The PDK used here is ASAP7 with modified .lib files: the timing, capacitance and power values were changed, while the .lef, .gds and wire RC files are unchanged. All results below are for the modified .lib, and differ from what the original PDK gives.

--- src/rtl/wshb_arb_pkg.sv ---
// Shared types and helpers for the round-robin Wishbone arbiter.
// Arbiter states are plain 2-bit constants so older tools can read them as vectors.
package wshb_arb_pkg;

  typedef logic [1:0] arb_state_t;

  localparam arb_state_t IDLE  = 2'd0;
  localparam arb_state_t GRANT = 2'd1;
  localparam arb_state_t DRAIN = 2'd2;

  typedef struct packed {
    logic        cyc;
    logic        stb;
    logic        we;
    logic [31:0] adr;
    logic [3:0]  sel;
    logic [31:0] dat;
  } wb_req_t;

  // Counter widths: OUT_W = clog2(MAX_OUT+1), ACK_W = clog2(MAX_BURST+1).
  // The result is clamped to at least 1 so a disabled quota still yields a legal vector.
  function automatic int clog2_min1(input int v);
    return (v < 2) ? 1 : $clog2(v);
  endfunction

endpackage

--- src/rtl/wshb_rr_pick.sv ---
// Rotate-priority picker: the first set request at or after last+1, wrapping modulo NM.
module wshb_rr_pick #(
  parameter int NM = 2,
  parameter int IW = 1
) (
  input  logic [NM-1:0] req,
  input  logic [IW-1:0] last,
  output logic [NM-1:0] pick,
  output logic          vld
);

  logic [IW-1:0] idx;

  always_comb begin
    pick = '0;
    idx  = '0;
    for (int i = 1; i <= NM; i++) begin
      idx = IW'((int'(last) + i) % NM);
      if (pick == '0 && req[idx]) pick[idx] = 1'b1;
    end
  end

  assign vld = |req;

endmodule

--- src/rtl/wshb_rr_arbiter.sv ---
// Round-robin arbiter that shares one pipelined Wishbone slave among NM masters.
// The grant is registered, the ack count per grant has a quota, and the outstanding-request count is capped.
module wshb_rr_arbiter
  import wshb_arb_pkg::*;
#(
  parameter int NM        = 2,
  parameter int MAX_BURST = 64,
  parameter int MAX_OUT   = 15
) (
  input  logic                 sys_clk,
  input  logic                 sys_rst_n,
  input  logic [NM-1:0]        m_cyc,
  input  logic [NM-1:0]        m_stb,
  input  logic [NM-1:0]        m_we,
  input  logic [NM-1:0][31:0]  m_adr,
  input  logic [NM-1:0][3:0]   m_sel,
  input  logic [NM-1:0][31:0]  m_dat_w,
  output logic [NM-1:0]        m_ack,
  output logic [NM-1:0]        m_stall,
  output logic [31:0]          m_dat_r,
  output logic                 s_cyc,
  output logic                 s_stb,
  output logic                 s_we,
  output logic [31:0]          s_adr,
  output logic [3:0]           s_sel,
  output logic [31:0]          s_dat_w,
  input  logic                 s_ack,
  input  logic                 s_stall,
  input  logic [31:0]          s_dat_r,
  output logic [NM-1:0]        grant
);

  localparam int IW    = clog2_min1(NM);
  localparam int OUT_W = clog2_min1(MAX_OUT + 1);
  localparam int ACK_W = clog2_min1(MAX_BURST + 1);
  localparam logic [OUT_W-1:0] OUT_MAX = OUT_W'(MAX_OUT);
  localparam logic [ACK_W-1:0] ACK_MAX = ACK_W'(MAX_BURST);

  arb_state_t       state;
  logic [IW-1:0]    owner, last, pick_idx;
  logic [NM-1:0]    owner_oh, pick_oh;
  logic             pick_vld;
  logic [OUT_W-1:0] out_cnt, out_nxt;
  logic [ACK_W-1:0] ack_cnt;
  wb_req_t          own;
  logic             busy, at_limit, issue, ack_dec, rivals, quota_hit;

  wshb_rr_pick #(.NM(NM), .IW(IW)) u_pick (
    .req  (m_cyc),
    .last (last),
    .pick (pick_oh),
    .vld  (pick_vld)
  );

  always_comb begin
    pick_idx = '0;
    for (int i = 0; i < NM; i++)
      if (pick_oh[i]) pick_idx = IW'(i);
  end

  assign owner_oh = NM'(1) << owner;

  always_comb
    own = '{cyc: m_cyc[owner], stb: m_stb[owner], we: m_we[owner],
            adr: m_adr[owner], sel: m_sel[owner], dat: m_dat_w[owner]};

  assign busy      = (state != IDLE);
  assign at_limit  = (out_cnt == OUT_MAX);
  assign rivals    = |(m_cyc & ~owner_oh);
  assign quota_hit = (MAX_BURST != 0) && (ack_cnt >= ACK_MAX) && rivals;

  // Slave-side and master-side muxing; IDLE keeps every slave output at zero.
  always_comb begin
    s_cyc   = 1'b0;
    s_stb   = 1'b0;
    s_we    = 1'b0;
    s_adr   = '0;
    s_sel   = '0;
    s_dat_w = '0;
    m_stall = '1;
    m_ack   = '0;
    grant   = '0;
    if (state == GRANT) begin
      s_cyc          = own.cyc;
      s_stb          = own.stb & ~at_limit;
      m_stall[owner] = s_stall | at_limit;
    end else if (state == DRAIN) begin
      s_cyc = 1'b1;
    end
    if (busy) begin
      s_we         = own.we;
      s_adr        = own.adr;
      s_sel        = own.sel;
      s_dat_w      = own.dat;
      m_ack[owner] = s_ack;
      grant        = owner_oh;
    end
  end

  assign m_dat_r = s_dat_r;

  // A simultaneous issue and ack cancel out; an ack with nothing in flight is ignored.
  assign issue   = s_stb & ~s_stall;
  assign ack_dec = busy & s_ack & (issue | (out_cnt != '0));

  always_comb begin
    out_nxt = out_cnt;
    case ({issue, ack_dec})
      2'b10:   out_nxt = out_cnt + 1'b1;
      2'b01:   out_nxt = out_cnt - 1'b1;
      default: out_nxt = out_cnt;
    endcase
  end

  always_ff @(posedge sys_clk or negedge sys_rst_n) begin
    if (!sys_rst_n) begin
      state   <= IDLE;
      owner   <= '0;
      last    <= IW'(NM - 1);
      out_cnt <= '0;
      ack_cnt <= '0;
    end else begin
      case (state)
        IDLE: begin
          out_cnt <= '0;
          ack_cnt <= '0;
          if (pick_vld) begin
            owner <= pick_idx;
            state <= GRANT;
          end
        end
        GRANT: begin
          if (!own.cyc) begin
            // Whatever is still in flight belongs to an abandoned cycle.
            last    <= owner;
            out_cnt <= '0;
            state   <= IDLE;
          end else begin
            out_cnt <= out_nxt;
            if (busy && s_ack && ack_cnt < ACK_MAX) ack_cnt <= ack_cnt + 1'b1;
            if (quota_hit) state <= DRAIN;
          end
        end
        DRAIN: begin
          out_cnt <= out_nxt;
          if (out_nxt == '0) begin
            last  <= owner;
            state <= IDLE;
          end
        end
        default: state <= IDLE;
      endcase
    end
  end

endmodule
--- config.mk ---
export PLATFORM = asap7
export DESIGN_NAME = wshb_rr_arbiter
export DESIGN_NICKNAME = d
export VERILOG_FILES = /design/src/rtl/wshb_arb_pkg.sv /design/src/rtl/wshb_rr_pick.sv /design/src/rtl/wshb_rr_arbiter.sv
export SDC_FILE = /design/constraint.sdc
export NUM_CORES = 1
export LEC_CHECK = 0
export BUFFER_PORTS_ARGS = -buffer_cell BUFx2_ASAP7_75t_R
export CORE_MARGIN = 1
export CORE_UTILIZATION = 43
export CORNER = TC
export DETAILED_ROUTE_END_ITERATION = 10
export PLACE_DENSITY = 0.89
export SYNTH_ARGS = -nofsm -noshare
export SYNTH_HDL_FRONTEND = slang
export SYNTH_HIERARCHICAL = 1
export SYNTH_MINIMUM_KEEP_SIZE = 0
export SYNTH_SLANG_ARGS = --single-unit
export TC_NLDM_LIB_FILES = /design/modified/asap7sc7p5t_AO_RVT_TT_nldm_211120.lib /design/modified/asap7sc7p5t_INVBUF_RVT_TT_nldm_220122.lib /design/modified/asap7sc7p5t_OA_RVT_TT_nldm_211120.lib /design/modified/asap7sc7p5t_SIMPLE_RVT_TT_nldm_211120.lib /design/modified/asap7sc7p5t_SEQ_RVT_TT_nldm_220123.lib
--- constraint.sdc ---
# times in ps, capacitances in fF
create_clock -name sys_clk -period 595 [get_ports sys_clk]
set_input_delay 29.75 -clock sys_clk [delete_from_list [all_inputs] [get_ports sys_clk]]
set_output_delay 29.75 -clock sys_clk [all_outputs]
set_load 2 [all_outputs]
--- asap7_excerpts/config.mk ---
# Some lines of asap7/config.mk
# The design's config.mk overrides what is set with ?=.
export DONT_USE_CELLS          = *x1p*_ASAP7* *xp*_ASAP7*
export DONT_USE_CELLS          += SDF* ICG*
export IO_PLACER_H             ?= M4
export IO_PLACER_V             ?= M5
export PLACE_DENSITY ?= 0.60
export MIN_ROUTING_LAYER       ?= M2
export MIN_CLK_ROUTING_LAYER   ?= M4
export MAX_ROUTING_LAYER       ?= M7
--- asap7_excerpts/tech.lef ---
# Some lines of asap7/lef/asap7_tech_1x_201209.lef
LAYER M2
  TYPE ROUTING ;
  DIRECTION HORIZONTAL ;
  WIDTH 0.018 ;
  PITCH 0.045 0.036 ;
END M2
LAYER M3
  TYPE ROUTING ;
  DIRECTION VERTICAL ;
  PITCH 0.036 ;
  WIDTH 0.018 ;
END M3
LAYER M4
  TYPE ROUTING ;
  DIRECTION HORIZONTAL ;
  PITCH 0.048 ;
  WIDTH 0.024 ;
END M4
LAYER M5
  TYPE ROUTING ;
  DIRECTION VERTICAL ;
  PITCH 0.048 ;
  WIDTH 0.024 ;
END M5
LAYER M6
  TYPE ROUTING ;
  DIRECTION HORIZONTAL ;
  PITCH 0.064 ;
  WIDTH 0.032 ;
END M6
LAYER M7
  TYPE ROUTING ;
  DIRECTION VERTICAL ;
  PITCH 0.064 ;
  WIDTH 0.032 ;
  TYPE ROUTING ;
  DIRECTION VERTICAL ;
END M7
# Some lines of asap7/lef/asap7sc7p5t_28_R_1x_220121a.lef
SITE asap7sc7p5t
  CLASS CORE ;
  SIZE 0.054 BY 0.270 ;
END asap7sc7p5t
--- asap7_excerpts/setRC.tcl ---
# Some lines of asap7/setRC.tcl
# kohm/um and fF/um, for estimates until the routed wires are extracted.
set_layer_rc -layer M2 -resistance 4.62311E-02 -capacitance 1.84542E-01
set_layer_rc -layer M3 -resistance 3.63251E-02 -capacitance 1.53955E-01
set_layer_rc -layer M4 -resistance 2.03083E-02 -capacitance 1.89434E-01
set_layer_rc -layer M5 -resistance 1.93005E-02 -capacitance 1.71593E-01
set_layer_rc -layer M6 -resistance 1.18619E-02 -capacitance 1.76146E-01
set_layer_rc -layer M7 -resistance 1.25311E-02 -capacitance 1.47030E-01
set_wire_rc -signal -resistance 3.23151E-02 -capacitance 1.73323E-01
set_wire_rc -clock -resistance 5.13971E-02 -capacitance 1.44549E-01
--- asap7_excerpts/modified/cells.lib ---
/* Modified .lib (not the original ASAP7 values) */
/* Excerpt of the modified library that the flow read. It holds, for a selection of cell families,
   the type with the most total area after synthesis of the first run. It also covers part of the
   worst setup path after synthesis of the first run. Delay tables are given for some arcs of that
   path, cut to the rows and columns near its slews and loads. Of an arc's conditions, only those
   that set its delay on the path are kept. The other tables are samples, cut to their first index
   points. Units and nominal conditions, the same in each file, are given once. Other cells,
   attributes and tables are omitted. */
/* /design/modified/asap7sc7p5t_AO_RVT_TT_nldm_211120.lib (modified) */
library (asap7sc7p5t_AO_RVT_TT_nldm_211120) {
  delay_model : table_lookup;
  capacitive_load_unit (1,ff);
  leakage_power_unit : "1pW";
  time_unit : "1ps";
  voltage_unit : "1V";
  nom_voltage : 0.7;
  lu_table_template (delay_template_7x7_x1) {
    variable_1 : input_net_transition;
    variable_2 : total_output_net_capacitance;
  }
  power_lut_template (power_template_7x7_x1) {
    variable_1 : input_transition_time;
    variable_2 : total_output_net_capacitance;
  }
  cell (AO21x1_ASAP7_75t_R) {
    area : 0.08748;
    leakage_power () {
      value : 122.546;
    }
    pin (Y) {
      direction : output;
      function : "(A1 * A2) + (B)";
      max_capacitance : 46.08;
      internal_power () {
        related_pin : "B";
        when : "(!A1 * !A2)";
        rise_power (power_template_7x7_x1) {
          index_1 ("5, 10");
          index_2 ("0.72, 1.44, 2.88");
          values ( \
            "0.0545789, 0.056768, 0.0585603", \
            "0.0523325, 0.054398, 0.0562561" \
          );
        }
      }
    }
    pin (A1) {
      direction : input;
      capacitance : 0.622748;
      rise_capacitance : 0.622748;
      fall_capacitance : 0.613176;
    }
    pin (A2) {
      direction : input;
      capacitance : 0.638422;
      rise_capacitance : 0.638422;
      fall_capacitance : 0.637963;
    }
    pin (B) {
      direction : input;
      capacitance : 0.639225;
      rise_capacitance : 0.632251;
      fall_capacitance : 0.639225;
    }
  }
  cell (AOI211x1_ASAP7_75t_R) {
    area : 0.17496;
    pin (Y) {
      direction : output;
      function : "(!A1 * !B * !C) + (!A2 * !B * !C)";
      max_capacitance : 46.08;
      timing () {
        related_pin : "B";
        timing_sense : negative_unate;
        timing_type : combinational;
        when : "(!A1 * A2 * !C)";
        cell_rise (delay_template_7x7_x1) {
          index_1 ("10, 20");
          index_2 ("0.72, 1.44");
          values ( \
            "11.3642, 14.7793", \
            "13.3543, 16.8075" \
          );
        }
      }
    }
    pin (A1) {
      direction : input;
      capacitance : 0.919914;
      rise_capacitance : 0.910964;
      fall_capacitance : 0.919914;
    }
    pin (A2) {
      direction : input;
      capacitance : 1.01366;
      rise_capacitance : 0.995987;
      fall_capacitance : 1.01366;
    }
    pin (B) {
      direction : input;
      capacitance : 0.986353;
      rise_capacitance : 0.970999;
      fall_capacitance : 0.986353;
    }
    pin (C) {
      direction : input;
      capacitance : 1.07989;
      rise_capacitance : 1.07989;
      fall_capacitance : 1.07913;
    }
  }
}
/* /design/modified/asap7sc7p5t_INVBUF_RVT_TT_nldm_220122.lib (modified) */
library (asap7sc7p5t_INVBUF_RVT_TT_nldm_211120) {
  lu_table_template (delay_template_7x7_x1) {
    variable_1 : input_net_transition;
    variable_2 : total_output_net_capacitance;
  }
  cell (BUFx2_ASAP7_75t_R) {
    area : 0.0729;
    leakage_power () {
      value : 218.282;
    }
    pin (Y) {
      direction : output;
      function : "A";
      max_capacitance : 92.16;
      timing () {
        related_pin : "A";
        timing_sense : positive_unate;
        timing_type : combinational;
        cell_rise (delay_template_7x7_x1) {
          index_1 ("5, 10, 20");
          index_2 ("1.44, 2.88, 5.76");
          values ( \
            "16.9677, 20.2898, 26.2761", \
            "18.7488, 22.0011, 28.0971", \
            "21.9856, 25.2599, 31.2197" \
          );
        }
      }
    }
    pin (A) {
      direction : input;
      capacitance : 0.507565;
      rise_capacitance : 0.507565;
      fall_capacitance : 0.507518;
    }
  }
  cell (INVx1_ASAP7_75t_R) {
    area : 0.04374;
    leakage_power () {
      value : 52.182;
    }
    pin (Y) {
      direction : output;
      function : "!A";
      max_capacitance : 46.08;
      timing () {
        related_pin : "A";
        timing_sense : negative_unate;
        timing_type : combinational;
        cell_fall (delay_template_7x7_x1) {
          index_1 ("20, 40, 80");
          index_2 ("0.72, 1.44");
          values ( \
            "10.8135, 14.3105", \
            "14.1978, 19.0702", \
            "18.5725, 25.3782" \
          );
        }
      }
    }
    pin (A) {
      direction : input;
      capacitance : 0.557935;
      rise_capacitance : 0.557935;
      fall_capacitance : 0.557682;
    }
  }
}
/* /design/modified/asap7sc7p5t_OA_RVT_TT_nldm_211120.lib (modified) */
library (asap7sc7p5t_OA_RVT_TT_nldm_211120) {
  lu_table_template (delay_template_7x7_x1) {
    variable_1 : input_net_transition;
    variable_2 : total_output_net_capacitance;
  }
  cell (OA21x2_ASAP7_75t_R) {
    area : 0.10206;
    leakage_power () {
      value : 184.935;
    }
    pin (Y) {
      direction : output;
      function : "(A1 * B) + (A2 * B)";
      max_capacitance : 92.16;
    }
    pin (A1) {
      direction : input;
      capacitance : 0.482575;
      rise_capacitance : 0.476016;
      fall_capacitance : 0.482575;
    }
    pin (A2) {
      direction : input;
      capacitance : 0.508855;
      rise_capacitance : 0.508014;
      fall_capacitance : 0.508855;
    }
    pin (B) {
      direction : input;
      capacitance : 0.498209;
      rise_capacitance : 0.498209;
      fall_capacitance : 0.491647;
    }
  }
  cell (OA31x2_ASAP7_75t_R) {
    area : 0.2187;
    pin (Y) {
      direction : output;
      function : "(A1 * B1) + (A2 * B1) + (A3 * B1)";
      max_capacitance : 92.16;
      timing () {
        related_pin : "A3";
        timing_sense : positive_unate;
        timing_type : combinational;
        cell_rise (delay_template_7x7_x1) {
          index_1 ("20, 40, 80");
          index_2 ("1.44, 2.88, 5.76");
          values ( \
            "23.8108, 26.9556, 32.312", \
            "28.4823, 31.6566, 37.0187", \
            "35.1609, 38.4545, 43.9248" \
          );
        }
      }
    }
    pin (A1) {
      direction : input;
      capacitance : 0.767128;
      rise_capacitance : 0.75304;
      fall_capacitance : 0.767128;
    }
    pin (A2) {
      direction : input;
      capacitance : 0.771096;
      rise_capacitance : 0.758419;
      fall_capacitance : 0.771096;
    }
    pin (A3) {
      direction : input;
      capacitance : 0.925367;
      rise_capacitance : 0.925367;
      fall_capacitance : 0.924088;
    }
    pin (B1) {
      direction : input;
      capacitance : 0.436566;
      rise_capacitance : 0.436566;
      fall_capacitance : 0.429823;
    }
  }
}
/* /design/modified/asap7sc7p5t_SIMPLE_RVT_TT_nldm_211120.lib (modified) */
library (asap7sc7p5t_SIMPLE_RVT_TT_nldm_211120) {
  lu_table_template (delay_template_7x7_x1) {
    variable_1 : input_net_transition;
    variable_2 : total_output_net_capacitance;
  }
  power_lut_template (power_template_7x7_x1) {
    variable_1 : input_transition_time;
    variable_2 : total_output_net_capacitance;
  }
  cell (AND2x2_ASAP7_75t_R) {
    area : 0.08748;
    leakage_power () {
      value : 154.28;
    }
    pin (Y) {
      direction : output;
      function : "(A * B)";
      max_capacitance : 92.16;
      internal_power () {
        related_pin : "B";
        rise_power (power_template_7x7_x1) {
          index_1 ("5, 10, 20");
          index_2 ("1.44, 2.88");
          values ( \
            "0.141829, 0.148249", \
            "0.139089, 0.14544", \
            "0.134155, 0.13784" \
          );
        }
      }
    }
    pin (A) {
      direction : input;
      capacitance : 0.401161;
      rise_capacitance : 0.401161;
      fall_capacitance : 0.390185;
    }
    pin (B) {
      direction : input;
      capacitance : 0.436847;
      rise_capacitance : 0.436601;
      fall_capacitance : 0.436847;
    }
  }
  cell (AND4x1_ASAP7_75t_R) {
    area : 0.10206;
    pin (Y) {
      direction : output;
      function : "(A * B * C * D)";
      max_capacitance : 46.08;
      timing () {
        related_pin : "A";
        timing_sense : positive_unate;
        timing_type : combinational;
        cell_fall (delay_template_7x7_x1) {
          index_1 ("10, 20");
          index_2 ("0.72, 1.44");
          values ( \
            "19.6947, 23.0137", \
            "23.8655, 27.1863" \
          );
        }
      }
    }
    pin (A) {
      direction : input;
      capacitance : 0.493535;
      rise_capacitance : 0.492574;
      fall_capacitance : 0.493535;
    }
    pin (B) {
      direction : input;
      capacitance : 0.458592;
      rise_capacitance : 0.458592;
      fall_capacitance : 0.44917;
    }
    pin (C) {
      direction : input;
      capacitance : 0.455922;
      rise_capacitance : 0.455922;
      fall_capacitance : 0.444955;
    }
    pin (D) {
      direction : input;
      capacitance : 0.471257;
      rise_capacitance : 0.471257;
      fall_capacitance : 0.460486;
    }
  }
  cell (FAx1_ASAP7_75t_R) {
    area : 0.20412;
    leakage_power () {
      value : 248.261;
    }
    pin (CON) {
      direction : output;
      function : "(!A * !B) + (!A * !CI) + (!B * !CI)";
      max_capacitance : 46.08;
      timing () {
        related_pin : "CI";
        timing_sense : negative_unate;
        timing_type : combinational;
        when : "(!A * B)";
        cell_rise (delay_template_7x7_x1) {
          index_1 ("10, 20, 40");
          index_2 ("0.72, 1.44");
          values ( \
            "16.8607, 21.7372", \
            "19.3959, 24.3456", \
            "24.7655, 29.8905" \
          );
        }
      }
    }
    pin (SN) {
      direction : output;
      function : "(A * B * !CI) + (A * !B * CI) + (!A * B * CI) + (!A * !B * !CI)";
      max_capacitance : 46.08;
    }
    pin (A) {
      direction : input;
      capacitance : 1.47984;
      rise_capacitance : 1.47686;
      fall_capacitance : 1.47984;
    }
    pin (B) {
      direction : input;
      capacitance : 1.61734;
      rise_capacitance : 1.61665;
      fall_capacitance : 1.61734;
    }
    pin (CI) {
      direction : input;
      capacitance : 1.21051;
      rise_capacitance : 1.20876;
      fall_capacitance : 1.21051;
    }
  }
  cell (NAND2x1_ASAP7_75t_R) {
    area : 0.08748;
    leakage_power () {
      value : 198.893;
    }
    pin (Y) {
      direction : output;
      function : "(!A) + (!B)";
      max_capacitance : 46.08;
      timing () {
        related_pin : "B";
        timing_sense : negative_unate;
        timing_type : combinational;
        cell_rise (delay_template_7x7_x1) {
          index_1 ("10, 20, 40");
          index_2 ("0.72, 1.44, 2.88");
          values ( \
            "13.5155, 17.5142, 25.3263", \
            "17.7002, 22.3173, 30.1265", \
            "23.6419, 29.9414, 39.7486" \
          );
        }
      }
    }
    pin (A) {
      direction : input;
      capacitance : 1.25753;
      rise_capacitance : 1.25753;
      fall_capacitance : 1.21154;
    }
    pin (B) {
      direction : input;
      capacitance : 1.25772;
      rise_capacitance : 1.25583;
      fall_capacitance : 1.25772;
    }
  }
  cell (NOR2x1_ASAP7_75t_R) {
    area : 0.08748;
    leakage_power () {
      value : 116.529;
    }
    pin (Y) {
      direction : output;
      function : "(!A * !B)";
      max_capacitance : 46.08;
      timing () {
        related_pin : "A";
        timing_sense : negative_unate;
        timing_type : combinational;
        cell_rise (delay_template_7x7_x1) {
          index_1 ("5, 10, 20");
          index_2 ("0.72, 1.44, 2.88");
          values ( \
            "12.5348, 16.324, 23.7889", \
            "14.5655, 18.3847, 25.8884", \
            "17.7898, 22.0395, 29.5834" \
          );
        }
      }
    }
    pin (A) {
      direction : input;
      capacitance : 0.901224;
      rise_capacitance : 0.867369;
      fall_capacitance : 0.901224;
    }
    pin (B) {
      direction : input;
      capacitance : 0.915462;
      rise_capacitance : 0.915462;
      fall_capacitance : 0.913239;
    }
  }
  cell (OR2x2_ASAP7_75t_R) {
    area : 0.08748;
    leakage_power () {
      value : 163.703;
    }
    pin (Y) {
      direction : output;
      function : "(A) + (B)";
      max_capacitance : 92.16;
    }
    pin (A) {
      direction : input;
      capacitance : 0.420575;
      rise_capacitance : 0.41123;
      fall_capacitance : 0.420575;
    }
    pin (B) {
      direction : input;
      capacitance : 0.432234;
      rise_capacitance : 0.432234;
      fall_capacitance : 0.431234;
    }
  }
  cell (OR4x2_ASAP7_75t_R) {
    area : 0.11664;
    pin (Y) {
      direction : output;
      function : "(A) + (B) + (C) + (D)";
      max_capacitance : 92.16;
      timing () {
        related_pin : "B";
        timing_sense : positive_unate;
        timing_type : combinational;
        cell_fall (delay_template_7x7_x1) {
          index_1 ("40, 80");
          index_2 ("1.44, 2.88");
          values ( \
            "63.8135, 69.6715", \
            "74.3759, 80.4046" \
          );
        }
      }
    }
    pin (A) {
      direction : input;
      capacitance : 0.493229;
      rise_capacitance : 0.493229;
      fall_capacitance : 0.492387;
    }
    pin (B) {
      direction : input;
      capacitance : 0.457809;
      rise_capacitance : 0.448082;
      fall_capacitance : 0.457809;
    }
    pin (C) {
      direction : input;
      capacitance : 0.455109;
      rise_capacitance : 0.445664;
      fall_capacitance : 0.455109;
    }
    pin (D) {
      direction : input;
      capacitance : 0.469563;
      rise_capacitance : 0.459351;
      fall_capacitance : 0.469563;
    }
  }
  cell (TIEHIx1_ASAP7_75t_R) {
    area : 0.04374;
    leakage_power () {
      value : 0.990821;
    }
    pin (H) {
      direction : output;
      function : "1";
    }
  }
  cell (XOR2x2_ASAP7_75t_R) {
    area : 0.16038;
    leakage_power () {
      value : 442.696;
    }
    pin (Y) {
      direction : output;
      function : "(A * !B) + (!A * B)";
      max_capacitance : 92.16;
      timing () {
        related_pin : "B";
        timing_sense : negative_unate;
        timing_type : combinational;
        when : "A";
        cell_fall (delay_template_7x7_x1) {
          index_1 ("10, 20, 40");
          index_2 ("2.88, 5.76");
          values ( \
            "21.5202, 25.139", \
            "23.0266, 26.6496", \
            "25.3567, 28.9778" \
          );
        }
      }
    }
    pin (A) {
      direction : input;
      capacitance : 0.865587;
      rise_capacitance : 0.788798;
      fall_capacitance : 0.865587;
    }
    pin (B) {
      direction : input;
      capacitance : 0.913709;
      rise_capacitance : 0.913709;
      fall_capacitance : 0.906477;
    }
  }
}
/* /design/modified/asap7sc7p5t_SEQ_RVT_TT_nldm_220123.lib (modified) */
library (asap7sc7p5t_SEQ_RVT_TT_nldm_220123) {
  lu_table_template (delay_template_7x7) {
    variable_1 : input_net_transition;
    variable_2 : total_output_net_capacitance;
  }
  power_lut_template (passive_power_template_7x1) {
    variable_1 : input_transition_time;
  }
  cell (DFFASRHQNx1_ASAP7_75t_R) {
    area : 0.37908;
    leakage_power () {
      value : 401.091;
    }
    pin (QN) {
      direction : output;
      function : "IQN";
      max_capacitance : 46.08;
      timing () {
        related_pin : "CLK";
        timing_sense : non_unate;
        timing_type : rising_edge;
        cell_fall (delay_template_7x7) {
          index_1 ("5, 10, 20");
          index_2 ("2.88, 5.76, 11.52");
          values ( \
            "60.4945, 72.5808, 92.034", \
            "62.0509, 74.1371, 93.5946", \
            "65.0756, 77.1639, 96.6231" \
          );
        }
      }
    }
    pin (CLK) {
      direction : input;
      capacitance : 0.45827;
      rise_capacitance : 0.45827;
      fall_capacitance : 0.456485;
      internal_power () {
        when : "(!D * !RESETN * !SETN * !QN)";
        rise_power (passive_power_template_7x1) {
          index_1 ("5, 10, 20");
          values ( \
            "0.173559, 0.17167, 0.168498" \
          );
        }
      }
    }
    pin (D) {
      direction : input;
      capacitance : 0.556062;
      rise_capacitance : 0.556062;
      fall_capacitance : 0.553167;
    }
    pin (RESETN) {
      direction : input;
      capacitance : 0.732392;
      rise_capacitance : 0.732392;
      fall_capacitance : 0.729951;
    }
    pin (SETN) {
      direction : input;
      capacitance : 1.06866;
      rise_capacitance : 1.06647;
      fall_capacitance : 1.06866;
    }
    ff (IQN,IQNN) {
      clear : "!SETN";
      clocked_on : "CLK";
      next_state : "!D";
      preset : "!RESETN";
    }
  }
}
(results with the modified .lib)
-- Word level (Yosys, flattened, before mapping)
Cells that the tools add are included.
- input port bits: 178
- register bits: 15
- word-level logic and storage cells: 114
- muxes and demuxes: 49
- reductions and logical operators: 21
- bitwise gates (word level): 14
- shift-type cells: 1
- equal/unequal tests: 11
- $lt $le $gt $ge: 8
- $add $sub $neg: 5
- operators by type and width (operator ; count):
    32-bit two-way mux ; 6
    1-bit two-way mux ; 20
    2-bit two-way mux ; 9
    4-bit two-way mux ; 4
    7-bit two-way mux ; 2
    7-bit one-hot mux with 2 select lines ; 1
    4-bit one-hot mux with 3 select lines ; 1
    3-bit AND reduction ; 3
    4-bit one-hot mux with 2 select lines ; 1
    7-bit by 1-bit adder with 7-bit output (second input constant) ; 1
    7-bit greater-or-equal comparator (second input constant) ; 1
    1-bit logical AND ; 7
    7-bit less-than comparator (second input constant) ; 1
    1-bit by 2-bit less-than comparator with 1-bit output (second input constant) ; 3
    2-bit inequality test (second input constant) ; 3
    2-bit one-hot mux with 3 select lines ; 1
    2-bit nonzero test ; 3
    4-bit by 1-bit adder with 4-bit output (second input constant) ; 1
    1-bit bitwise AND ; 4
    2-bit bitwise AND ; 2
    2-bit by 1-bit == test with 1-bit output (second input constant) ; 2
    2-bit == test (second input constant) ; 2
    4-bit == test (second input constant) ; 1
    2-bit logical NOT ; 2
    17 further kinds ; 28

-- Longest topological paths before layout
Gate-level depths: netlist of the first run.
- word-level depth: 12
- depth in mapped cells: 12
- mapped depth without buffers: 10

-- By module
The synthesis of the first run kept the hierarchy.
- by module, submodules not included (module ; cells an instance ; instances ; area an instance (µm²)):
    wshb_rr_arbiter ; 390 ; 1 ; 38.681
    wshb_rr_pick ; 5 ; 1 ; 0.437

-- Worst setup path after synthesis of the first run
Ideal clock, no wire load.
- path type: flip-flop to flip-flop
- from: register out_cnt[0]
- to: register last
- slack: 222.5 ps
- buffers on the path: 0
- data required time: 574.3 ps
- arrival time: 351.8 ps
- cell stages (with the launch flop): 11
- cells stage by stage: DFFASRHQNx1 OR4x2 NAND2x1 OA31x2 INVx1 FAx1 AND4x2 AO21x1 XOR2x2 AND4x1 AOI211x1
- longest elaborated chain between the ends: 12
- RTL lines (element ; RTL line ; text):
    start, declared ; wshb_rr_arbiter.sv:43 ; logic [OUT_W-1:0] out_cnt, out_nxt;
    start signal, assigned ; wshb_rr_arbiter.sv:139 ; out_cnt <= out_nxt;
    start signal, assigned ; wshb_rr_arbiter.sv:145 ; out_cnt <= out_nxt;
    4-bit == test ; wshb_rr_arbiter.sv:68 ; assign at_limit = (out_cnt == OUT_MAX);
    1-bit NOT ; wshb_rr_arbiter.sv:85 ; s_stb = own.stb & ~at_limit;
    1-bit bitwise AND ; wshb_rr_arbiter.sv:85 ;
    1-bit two-way mux ; wshb_rr_arbiter.sv:83 ; if (state == GRANT) begin
    1-bit bitwise AND ; wshb_rr_arbiter.sv:103 ; assign issue = s_stb & ~s_stall;
    1-bit OR ; wshb_rr_arbiter.sv:104 ; assign ack_dec = busy & s_ack & (issue | (out_cnt != '0));
    1-bit bitwise AND ; wshb_rr_arbiter.sv:104 ;
    2-bit by 1-bit == test with 1-bit output or 2-bit == test (tied branches) ; wshb_rr_arbiter.sv:108 ; case ({issue, ack_dec})
    4-bit one-hot mux with 2 select lines * ; wshb_rr_arbiter.sv:108 ;
    4-bit logical NOT * ; wshb_rr_arbiter.sv:146 ; if (out_nxt == '0) begin
    2-bit by 1-bit inequality test with 1-bit output (no line) * ; - ;
    3-bit AND reduction (no line) * ; - ;
    end signal, assigned ; wshb_rr_arbiter.sv:119 ; last <= IW'(NM - 1);
    end signal, assigned ; wshb_rr_arbiter.sv:135 ; last <= owner;
    end signal, assigned ; wshb_rr_arbiter.sv:147 ; last <= owner;
    end, declared ; wshb_rr_arbiter.sv:40 ; logic [IW-1:0] owner, last, pick_idx;
Every way passes the cells marked *; elsewhere a longest branch is shown, timed or not.
A chain may end at the register's enable or synchronous reset.

-- Worst setup path in the final report of the first run
- from: register owner
- to: output s_cyc
- longest elaborated chain between the ends: 3
- RTL lines (element ; RTL line ; text):
    start, declared ; wshb_rr_arbiter.sv:40 ;
    start signal, assigned ; wshb_rr_arbiter.sv:128 ; owner <= pick_idx;
    1-bit two-way mux (implied by the code) (2 in a row) ; wshb_rr_arbiter.sv:64 ; own = '{cyc: m_cyc[owner], stb: m_stb[owner], we: m_we[owner],
    1-bit two-way mux ; wshb_rr_arbiter.sv:83 ;
    end, declared ; wshb_rr_arbiter.sv:21 ; output logic s_cyc,
No other way between the ends. The select of a mux whose other input is x is not followed.

-- The excerpt's cells in the synthesized netlist of the first run
- instances and area (cell type ; count ; total area (µm²)):
    AND2x2 ; 149 ; 13.035
    AO21x1 ; 79 ; 6.911
    DFFASRHQNx1 ; 15 ; 5.686
    BUFx2 ; 60 ; 4.374
    OA21x2 ; 8 ; 0.816
    NAND2x1 ; 9 ; 0.787
    INVx1 ; 14 ; 0.612
    OR2x2 ; 7 ; 0.612
    NOR2x1 ; 3 ; 0.262
    OA31x2 ; 1 ; 0.219
    FAx1 ; 1 ; 0.204
    AOI211x1 ; 1 ; 0.175
    XOR2x2 ; 1 ; 0.160
    OR4x2 ; 1 ; 0.117
    AND4x1 ; 1 ; 0.102
    TIEHIx1 ; 1 ; 0.044
    other types (15) ; 44 ; 5.001
    all cells ; 395 ; 39.118

-- Worst setup path after synthesis of the first run, arc by arc
Ideal clock, no wire load.
- path type: flip-flop to flip-flop
- launch clock arrival: 0.0 ps
- arc by arc (cell type ; pins ; transitions ; slew at the input (ps) ; output load (fF) ; cell delay (ps)):
    DFFASRHQNx1 ; CLK to QN ; rise to fall ; 0.0 ; 5.87 ; 71.4
    OR4x2 ; B to Y ; fall to fall ; 51.4 ; 2.21 ; 70.0
    NAND2x1 ; B to Y ; fall to rise ; 25.5 ; 1.37 ; 24.0
    OA31x2 ; A3 to Y ; rise to rise ; 26.4 ; 4.74 ; 31.9
    INVx1 ; A to Y ; rise to fall ; 22.2 ; 1.21 ; 13.7
    FAx1 ; CI to CON ; fall to rise ; 14.6 ; 1.02 ; 20.1
    AND4x2 ; B to Y ; rise to rise ; 37.4 ; 0.63 ; 48.4
    AO21x1 ; B to Y ; rise to rise ; 16.5 ; 0.91 ; 14.6
    XOR2x2 ; B to Y ; rise to fall ; 10.3 ; 4.43 ; 23.5
    AND4x1 ; A to Y ; fall to fall ; 15.4 ; 0.99 ; 23.2
    AOI211x1 ; B to Y ; fall to rise ; 12.8 ; 0.56 ; 11.1
- arrival time: 351.8 ps
- data required time: 574.3 ps
- slack: 222.5 ps

(results with the modified .lib)
==> results, run 1 <==
- The run finished with clean final reports.
- The library cell used as clock root buffer is BUFx2.
- The count of pins on the block boundary is 287.
- The final cell count without fillers is 643.
- The floorplan die width is 11.5 µm.
- The number of global-route vias before repair came to 3883.
- Wire segments on M3 add up to 560 µm in the final route.
- After floorplanning, the core was sized to cover 86.8 µm².
- The maximum number of pins on one net before global-route repair is 75.
- Static timing analysis puts the maximum clock frequency at 2350 MHz.
- Fill cells in the final layout number 492.
- The sort of element at the end of the critical path is a primary output.
- The detailed-routed wire length on M4 is 175 µm.
- Setup repair after global routing left no endpoint under its margin.
- The detailed router placed 4081 vias in this run.
- The final critical-path required period is 425 ps.
- STA classifies the critical path startpoint as a flop.
- For this run, the number of Yosys warnings is 33.
- Row generation in the floorplan step produced 34 rows.
- The average instance in the mapped netlist occupies 0.0990 µm².
- The number of port buffers is 222.
- The first global-routing pass estimated 1890 µm of wire.
- In this run the static leakage power is 0.0599 µW.
- The area growth from synthesis to final layout is 38.0%.
- Across the routed clock network, the largest skew measured is 2.86 ps.
- Walking the worst path, the cells encountered are INVx2 > BUFx6f > AO21x1 > AND2x2 > INVx1 > AND2x2 > INVx1 > BUFx2.
- The total of endpoints with negative setup slack in the final report is 0.
- The total number of nets in the final design is 755.
- TritonCTS built the clock tree.
- For this block, wires on M2 add up to 390 µm.
- The die is 11.5 µm tall.
- The final critical-path share of the clock period is 71.5%.
- Routability-driven placement finished with a final weighted congestion of 0.576.
- The total routing usage reported by global routing is 10.7%.
- The kind of cell adding the most delay to the critical path is buffers and inverters.
- The average routed wire per standard cell is 1.92 µm.
- The area of the die is 133 µm².
- The number of buffers and inverters on the critical path is 5.
- The initial DRC count is 49.
- The total wire length is 1240 µm.
- The hold violation total from the final report is 0.
- In this run the tightest slew margin relative to its limit is 50.2%.
- The number of detailed-route iterations in the first pass is 2.
- The transition time at the pin with the least slew margin is 159 ps.
- The number of cells produced by synthesis is 394.
- For the worst setup path, the data required time is 565 ps.
- The remaining design rule violation count is 0.
- The total power divided by cell area is 8120 nW/µm².
- Clock-pin slew was measured on the worst setup and hold paths at 26 ps.
- The clock reaches the later pin of the worst-skew pair after 42 ps.
- The final antenna diode count is 0.
- The number of clock buffers inserted by TritonCTS is 3.
- The remaining antenna violation count after routing is 0.
- The storage element area is 5.69 µm².
- The via density per instance is 6.35.
- The worst hold path belongs to the class in2async.
- The wire-length estimate of the detail-placed layout is 1040 µm.
- The worst-case setup slack after placement is 187 ps.
- The max-slew violation total from the final report is 0.
- The tree built by TritonCTS fans out to 15 sinks.
- Of the cells placed in the final design, the portion with a size suffix greater than 1 is 70.6%.
- The critical path class is reg2out.
- The worst voltage drop across the vdd grid is 2.39 mV.
- In this design, the stage delay of the slowest critical-path cell is 118 ps.
- The aggregate global routing overflow is 0.
- In this run the deepest clock path goes through 2 buffers.
- The final sum of negative setup slack is 0 ps.
- The number of levels the H-tree was split into is 1.
- The number of max-capacitance violations reported is 0.
- The footprint of the multi-input gates is 28.0 µm².
- In this run the worst path has a maximum fanout of 74.
- The final worst slack is 170 ps.
- Summing every instance area after synthesis gives 39.0 µm².
- For this configuration, the core starts out at a cell density of 45.0%.
- Data on the critical path arrives at its endpoint at 395 ps.
- The largest individual stage delay along the critical path comes from the cell DFFASRHQNx1.
- The number of placed instances with taps included is 638.
==> worst paths after layout <==
| check | start | cells after the start | to | slack, ps |
|---|---|---|---|---|
| hold reg to reg | out_cnt[3]$_DFFE_PN0P_ | 1 | out_cnt[3]$_DFFE_PN0P_ | 58 |
| setup / recovery | owner$_DFFE_PN0P_ | 8 | s_cyc | 170 |
| min in group sys_clk | m_cyc[0] | 3 | owner$_DFFE_PN0P_ | 15 |
| max in group asynchronous | sys_rst_n | 2 | last$_DFFE_PN1P_ | 550 |
| setup reg to reg | owner$_DFFE_PN0P_ | 10 | last$_DFFE_PN1P_ | 183 |
| hold / removal | sys_rst_n | 2 | ack_cnt[5]$_DFFE_PN0P_ | 6 |
==> repair_timing <==
item	4_1_cts	5_1_grt
hold endpoints to repair	14	0
hold buffers	1	0
gates resized for setup	0	0
setup buffers	0	0
==> area by class of cell <==
cell class                      instances  share of cell area [%]
Clock buffer                            4                   0.541
Inverter                               15                    1.27
Multi-Input combinational cell        300                    51.9
Sequential cell                        15                    10.6
Tap cell                               68                    3.68
Tie cell                               15                    1.22
Timing Repair Buffer                  226                    30.8
==> power by group <==
part / internal, µW / leakage [µW] / total (µW) / switching [µW]
Clock: 6.57 / 0.000437 / 15.6 / 9.00
Sequential: 18.3 / 0.00310 / 32.5 / 14.2
Combinational: 191 / 0.0564 / 389 / 199
Total: 215 / 0.0599 / 437 / 222
==> stage by stage <==
stage	total power, µW	area (µm²)	util [%]	hold WS, ps
6_report	437	53.9	62.1	6.36
5_1_grt	460	53.9	62.1	6.57
4_1_cts	441	53.9	62.1	6.61
3_5_place_dp	424	53.5	61.7	41.4
3_3_place_gp	421	53.5	61.7	41.2
2_1_floorplan	324	39.6	-	5.75
==> registers in the layout (all words and copies together) (netlist names) <==
| signal | count |
|---|---|
| owner | 1 |
| last | 1 |
| out_cnt | 4 |
| state | 2 |
| ack_cnt | 7 |
==> routing by layer <==
metal  track usage, %  share of wire, %
M7                  0                 0
M2               21.9                32
M5               4.73               8.6
M3               21.4                45
M6              0.237              0.16
M4               4.21                14
==> cells in the final DEF (no fill, tap or decap) <==
master,n
OR4x2,1
BUFx2,227
XOR2x2,1
OA21x2,7
AO21x1,79
OR2x2,7
OA221x2,1
OAI21x1,4
AND2x2,149
NOR3x1,1
INVx2,2
NOR2x1,3
OA31x2,1
INVx1,13
NAND2x1,9
OAI22x1,4
AND4x1,1
AND3x1,11
FAx1,1
OA211x2,1
AND4x2,3
AOI21x1,2
BUFx3,2
BUFx6f,1
AOI221x1,1
AO31x2,1
NAND3x1,2
TIEHIx1,15
AOI211x1,1
AND3x2,2
OR3x1,7
DFFASRHQNx1,15
Note: power is estimated with default switching activity, not from simulation.
==> run 2: changes to the inputs <==
--- a/config.mk
+++ b/config.mk
@@ -7,10 +7,10 @@
 export LEC_CHECK = 0
 export BUFFER_PORTS_ARGS = -buffer_cell BUFx2_ASAP7_75t_R
 export CORE_MARGIN = 1
-export CORE_UTILIZATION = 43
+export CORE_UTILIZATION = 36
 export CORNER = TC
 export DETAILED_ROUTE_END_ITERATION = 10
-export PLACE_DENSITY = 0.89
+export PLACE_DENSITY = 0.79
 export SYNTH_ARGS = -nofsm -noshare
 export SYNTH_HDL_FRONTEND = slang
 export SYNTH_HIERARCHICAL = 1
==> constraint.sdc (replaced) <==
# times in ps, capacitances in fF
create_clock -name sys_clk -period 350 [get_ports sys_clk]
set_input_delay 17.5 -clock sys_clk [delete_from_list [all_inputs] [get_ports sys_clk]]
set_output_delay 17.5 -clock sys_clk [all_outputs]
set_load 2 [all_outputs]
(results with the modified .lib)
==> run 2 against run 1 <==
- hold slack worse by 0.43 ps
- cell area is 2.3% higher
- routed wire length is 1.9% higher
- via count is 0.83% higher
- cell count is 3.1% higher
- global-route usage is 1.3 points lower
- combinational power is 76% higher
- clock-buffer cell count is 1 lower
- worst setup slack worse by 170 ps
- die area is 16% higher
- critical path depth is 2 higher
- sequential cell count stayed put
- critical path type is now reg2reg
- largest power group unchanged
==> results, run 2 (synthesis gave the netlist of run 1 again) <==
- The total power divided by cell area is 13700 nW/µm² (+69%).
- The number of buffers and inverters on the critical path was 1 (-4).
- The worst setup path is captured at a flop.
- The area growth from synthesis to final layout is 41.2%.
- The remaining antenna violation count after routing came to 0 (unchanged).
- On the critical path the largest part of the delay comes from simple AND/OR/NAND/NOR gates.
- The wire length the detailed router placed on M2 is 380 µm (-2.6%).
- The footprint of the multi-input gates was 28.0 µm² (unchanged).
- The arrival time of data at the critical path endpoint is 391 ps (-5 ps).
- The worst-case headroom to the max-slew limit is 27.6% (-23 points).
- The storage element area came to 5.69 µm² (unchanged).
- The number of inserted filler cells in the final layout is 586 (+19%).
- The number of max-capacitance violations reported was 0 (unchanged).
- The average routed wire per standard cell is 1.90 µm (-1.1%).
- The initial core utilization is 36.7% (-8.3 points).
- The data required time of the worst path is 392 ps (-173 ps).
- The leakage power of the design came to 0.0626 µW (+4.5%).
- The aggregate global routing overflow came to 0 (unchanged).
- The total of endpoints with negative setup slack in the final report is 0 (unchanged).
- The core area is 106 µm² (+23%).
- The total number of clock tree sinks is 15 (unchanged).
- The worst voltage drop across the vdd grid is 5.07 mV (+110%).
- The maximum number of pins on one net before global-route repair is 77 (+2.7%).
- TritonCTS built the clock tree.
- The fraction of final layout cells with drive strength greater than 1 is 71.4% (+0.77 points).
- Setup repair after global routing could not meet its margin everywhere.
- The flip-flop count of the largest register, all copies and words added is 7 (unchanged).
- The transition time at the pin with the least slew margin came to 232 ps (+72.3 ps).
- The area of the die is 154 µm² (+16%).
- The total routing usage reported by global routing is 9.36% (-1.3 points).
- The detailed-routed wire length on M4 is 199 µm (+14%).
- The run finished with clean final reports.
- The final antenna diode count is 0 (unchanged).
- The kind of start point of the critical path is a flop.
- The vertical die dimension was 12.4 µm (+7.7%).
- The delay of the slowest cell on the worst path was 66 ps (-52 ps).
- More flip-flops sit in one register than any other, and that register is ack_cnt.
- The M3 layer wire length in the routed design is 556 µm (-0.71%).
- Leaving out fill and tap cells, the most frequent cell in the layout is BUFx2.
- The worst hold path belongs to the class in2async.
- Of the available clock period, the critical path in the final layout requires 99.6%.
- The via density per instance was 6.21 (-2.2%).
- The critical path class is reg2reg.
- The number of gates resized after cts came to 0 (unchanged).
- The final worst slack is 1.47 ps (-168 ps).
- The number of levels the H-tree was split into is 1 (unchanged).
- The count of pins on the block boundary is 287 (unchanged).
- The floorplan die width is 12.4 µm (+7.7%).
- The total wire length is 1260 µm (+1.9%).
- The remaining design rule violation count is 0 (unchanged).
- The number of detailed-route iterations in the first pass is 2 (unchanged).
- The number of buffers between clock root and the deepest sink came to 2 (unchanged).
- The clock-pin slew on the worst setup and hold paths is 30 ps (+4 ps).
- The post-detailed-placement cell area is 54.4 µm² (+1.8%).
- The final RePlAce weighted congestion is 0.552 (-4.1%).
- In the layout the commonest cells are BUFx2 (230), AND2x2 (149), AO21x1 (79), DFFASRHQNx1 (15), TIEHIx1 (15).
- The total number of nets in the final design is 767 (+1.6%).
- The number of port buffers was 222 (unchanged).
- The critical path goes through OR4x2 > NAND2x1 > OA31x2 > INVx2 > FAx1 > AND4x2 > AO21x1 > XOR2x2 > AND4x1 > AOI211x1.
- The number of rows created at floorplan was 38 (+12%).
- The number of buffers inserted by post-CTS setup repair is 0 (unchanged).
- The number of clock buffers inserted by TritonCTS came to 3 (unchanged).
- For this run, the top clock speed supported by timing is 2870 MHz.
- The first-pass GRT wire length was 1890 µm (-0.37%).
- The number of global-route vias before repair came to 3952 (+1.8%).
- The worst-case setup slack after placement is 3.94 ps (-183 ps).
- The max-slew violation total from the final report is 0 (unchanged).
- The highest fanout seen on the critical path is 4 (-95%).
- The worst-case clock skew is 3.20 ps (+0.340 ps).
- The library cell used as clock root buffer is BUFx2.
- The later-pin clock latency in the skew report is 44 ps (+3 ps).
- The cell area after layout was 55.1 µm² (+2.3%).
- The sum of net half-perimeters after detailed placement is 1070 µm (+2.6%).
- The slowest stage cell on the critical path is OR4x2.
- The via count was 4115 (+0.83%).
- The hold violation total from the final report came to 0 (unchanged).
- For the finished layout, the period the worst path requires is 349 ps.
- The largest registers in the layout are ack_cnt (7), out_cnt (4), state (2).
- The initial DRC count came to 74 (+51%).
run 2: area by class of cell:
cell class              count  area share, %
clock buffers               3          0.397
clock inverters             1          0.132
inverters                  15           1.27
multi-input cells         300           50.8
flip-flops and latches     15           10.3
well taps                  76           4.02
tie cells                  15           1.19
repair buffers            238           31.9
run 2: per-stage QoR:
stage | utilization [%] | hold slack [ps] | cells | setup TNS [ps] | power, µW
after global placement | 51.2 | 29.4 | 654 | 0 | 723
after global routing | 51.8 | 6.44 | 663 | -6.18 | 790
after floorplan | - | -6.50 | 408 | -27.8 | 551
final | 51.8 | 5.93 | 663 | 0 | 754
after CTS | 51.8 | 6.55 | 663 | 0 | 759
after detailed placement | 51.2 | 31.0 | 654 | 0 | 731
run 2: final timing paths:
path	endpoint	start	slack (ps)	depth (start not counted)
worst min register to register	ack_cnt[4]$_DFFE_PN0P_	ack_cnt[4]$_DFFE_PN0P_	62	2
max in group asynchronous	out_cnt[0]$_DFFE_PN0P_	sys_rst_n	288	5
worst max register to register	last$_DFFE_PN1P_	out_cnt[2]$_DFFE_PN0P_	1	10
worst max-delay path	last$_DFFE_PN1P_	out_cnt[2]$_DFFE_PN0P_	1	10
worst min-delay path	last$_DFFE_PN1P_	sys_rst_n	6	4
min in group sys_clk	owner$_DFFE_PN0P_	m_cyc[1]	8	4
run 2: metal layers:
metal,up-vias,part of all wire (%),track usage [%]
M6,0,0.24,0.289
M2,1974,30,18.6
M5,10,9.5,4.98
M4,187,16,3.76
M7,-,0,0
M1,1618,-,-
M3,326,44,18.5
run 2: worst register-to-register path: stages (launching register included):
cell and delay [ps]:
DFFASRHQNx1 58, OR4x2 66, NAND2x1 25, OA31x2 26
INVx2 8, FAx1 21, AND4x2 51, AO21x1 17
XOR2x2 23, AND4x1 41, AOI211x1 11
run 2: report_power, final:
part	internal, µW	switching [µW]	total, µW
Combinational	331	355	686
Clock	9.16	18.2	27.3
Sequential	31.0	9.93	40.9
run 2: repair_timing:
item | CTS | global route
endpoints found under the setup margin | 0 | 1
hold buffers | 5 | 0
hold endpoints to repair | 16 | 0
==> run 3: changes to the inputs <==
--- a/config.mk
+++ b/config.mk
@@ -5,7 +5,7 @@
 export SDC_FILE = /design/constraint.sdc
 export NUM_CORES = 1
 export LEC_CHECK = 0
-export BUFFER_PORTS_ARGS = -buffer_cell BUFx2_ASAP7_75t_R
+export BUFFER_PORTS_ARGS = -buffer_cell BUFx3_ASAP7_75t_R
 export CORE_MARGIN = 1
 export CORE_UTILIZATION = 36
 export CORNER = TC
(results with the modified .lib)
==> run 3 against run 2 <==
- cell area increased by 5.8%
- sequential share of layout area down 0.57 points
- largest power group unchanged
- core utilization up 3.0 points
- critical endpoint unchanged
==> results, run 3 (synthesis gave the netlist of run 1 again) <==
- The leakage power of the design came to 0.0762 µW (+22%).
- The number of levels the H-tree was split into came to 1 (unchanged).
- Ranked by flip-flop count, first place goes to ack_cnt.
- The sum of net half-perimeters after detailed placement came to 1110 µm (+3.7%).
- Leaving out fill and tap cells, the most frequent cells in the layout are BUFx3 (235), AND2x2 (149), AO21x1 (79), DFFASRHQNx1 (15), TIEHIx1 (15).
- In this run the most used layer during global routing was M2.
- The vertical die dimension is 12.4 µm (unchanged).
- The area of the die is 154 µm² (unchanged).
- The maximum operating frequency is 2870 MHz (+0.17%).
- The number of buffers between clock root and the deepest sink is 2 (unchanged).
- The number of global-route vias before repair is 3998 (+1.2%).
- The later-pin clock latency in the skew report was 43 ps (-2 ps).
- The largest registers in the layout are ack_cnt (7), out_cnt (4), state (2).
- The fraction of M3 tracks used by global routing is 18.3% (-0.14 points).
- The final antenna diode count came to 0 (unchanged).
- The flip-flop count of the largest register, all copies and words added is 7 (unchanged).
- The floorplan die width is 12.4 µm (unchanged).
- The minimum hold slack is 6.96 ps (+1.04 ps).
- The max-slew violation total from the final report is 0 (unchanged).
- The hold violation total from the final report came to 0 (unchanged).
- The via count was 4114 (-0.024%).
- The library cell used as clock root buffer is BUFx2.
- The cell area after layout is 58.3 µm² (+5.8%).
- The core utilization of the finished layout is 54.8% (+3.0 points).
- The footprint of the multi-input gates is 28.0 µm² (unchanged).
- The number of rows created at floorplan is 38 (unchanged).
- The highest fanout seen on the critical path was 4 (unchanged).
- The number of detailed-route iterations in the first pass is 2 (unchanged).
- The run finished with clean final reports.
- The fraction of final layout cells with drive strength greater than 1 is 71.4% (unchanged).
- The final RePlAce weighted congestion is 0.553 (+0.18%).
- The maximum number of pins on one net before global-route repair came to 77 (unchanged).
- The global routing M4 resource utilization is 3.50% (-0.26 points).
- The remaining design rule violation count was 0 (unchanged).
- The transition time at the pin with the least slew margin is 225 ps (-7.00 ps).
- The number of placed instances with taps included is 654 (unchanged).
- The critical path in this run is classified as reg2reg.
- The worst-case clock skew is 2.85 ps (-0.351 ps).
- The area growth from synthesis to final layout is 49.4%.
- The total routing usage reported by global routing was 9.74% (+0.38 points).
- The worst-case headroom to the max-slew limit came to 29.8% (+2.2 points).
- The number of max-capacitance violations reported is 0 (unchanged).
- The initial DRC count is 91 (+23%).
- The final cell count without fillers is 663 (unchanged).
- The total of endpoints with negative setup slack in the final report came to 0 (unchanged).
- The first-pass GRT wire length came to 1950 µm (+3.6%).
- The sort of element at the end of the critical path is a flop.
- The commonest non-fill, non-tap cell in the layout is BUFx3.
- The aggregate global routing overflow is 0 (unchanged).
- The number of inserted filler cells in the final layout came to 566 (-3.4%).
- The worst voltage drop across the vdd grid is 4.93 mV (-2.8%).
- The final sum of negative setup slack came to 0 ps (unchanged).
- The total number of nets in the final design was 767 (unchanged).
- The final critical-path share of the clock period is 99.4% (-0.17 points).
- The total wire length is 1300 µm (+3.5%).
- The number of port buffers is 222 (unchanged).
- The data required time of the worst path is 390 ps (-3 ps).
- The core area is 106 µm² (unchanged).
- The worst setup path is launched from a flop.
- The storage element area was 5.69 µm² (unchanged).
- The initial core utilization was 36.7% (unchanged).
- TritonCTS built the clock tree.
- The remaining antenna violation count after routing is 0 (unchanged).
- The post-detailed-placement cell area was 57.6 µm² (+5.8%).
- The path class of the tightest hold or removal check is in2reg.
- The final critical-path required period was 348 ps (-0.590 ps).
- The average routed wire per standard cell came to 1.97 µm (+3.5%).
- The number of clock buffers inserted by TritonCTS is 3 (unchanged).
- The M2 usage is 20.3% (+1.7 points).
- The count of pins on the block boundary is 287 (unchanged).
- The via density per instance is 6.21 (about the same).
- The clock-pin slew on the worst setup and hold paths is 27 ps (-3 ps).
- The total number of clock tree sinks is 15 (unchanged).
- The arrival time of data at the critical path endpoint came to 388 ps (-3 ps).
- The total power divided by cell area is 14000 nW/µm² (+2.1%).
- Setup repair after global routing could not meet its margin everywhere.
==> run 3: cell types whose count changed in the layout (fill, tap and decap cells not counted) <==
cell    delta
BUFx2    -223
INVx3      -1
BUFx6f     -1
BUFx3    +225
==> run 3: worst paths after layout <==
kind | cells past startpoint | end | slack (ps) | from
max in group asynchronous | 3 | last$_DFFE_PN1P_ | 302 | sys_rst_n
min reg2reg | 2 | ack_cnt[4]$_DFFE_PN0P_ | 62 | ack_cnt[4]$_DFFE_PN0P_
min in group asynchronous | 3 | ack_cnt[2]$_DFFE_PN0P_ | 9 | sys_rst_n
max reg2reg | 10 | last$_DFFE_PN1P_ | 2 | out_cnt[0]$_DFFE_PN0P_
max | 10 | last$_DFFE_PN1P_ | 2 | out_cnt[0]$_DFFE_PN0P_
min | 4 | owner$_DFFE_PN0P_ | 7 | m_cyc[1]
==> run 3: worst max-delay path, stage by stage, from the launching register on <==
cell and delay (ps):
DFFASRHQNx1 58, OR4x2 64, NAND2x1 28, OA31x2 30
INVx2 9, FAx1 21, AND4x2 48, AO21x1 15
XOR2x2 21, AND4x1 39, AOI211x1 10
==> run 3: area by class of cell <==
| cell class | instances | share of cell area, % |
|---|---|---|
| timing repair buffer | 238 | 35.6 |
| tap | 76 | 3.80 |
| multi-input combinational | 300 | 48.0 |
| clock buffer | 4 | 0.500 |
| inverter | 15 | 1.20 |
| tie | 15 | 1.13 |
| sequential | 15 | 9.75 |
==> run 3: through the flow <==
stage / setup slack [ps] / power [µW]
2_1_floorplan: -17.8 / 551
3_3_place_gp: 15.0 / 784
3_5_place_dp: 7.80 / 792
4_1_cts: 5.13 / 820
5_1_grt: -7.58 / 854
6_report: 2.06 / 815
==> run 3: power by group <==
part / switching (µW) / total [µW] / internal, µW
clock: 16.2 / 27.4 / 11.2
combinational: 361 / 747 / 385
sequential: 9.45 / 40.5 / 31.0
total: 387 / 815 / 428
==> run 3: per-layer routing <==
| layer | routed length, µm | up-vias |
|---|---|---|
| M7 | 0 | - |
| M6 | 3 | 0 |
| M5 | 133 | 12 |
| M4 | 201 | 186 |
| M3 | 557 | 322 |
| M2 | 407 | 1976 |
| M1 | - | 1618 |
==> run 3: timing repair <==
item	4_1_cts	5_1_grt
setup endpoints to repair	0	1
resized for setup	0	0
hold buffers	3	0
setup buffers	0	2
hold endpoints to repair	16	0
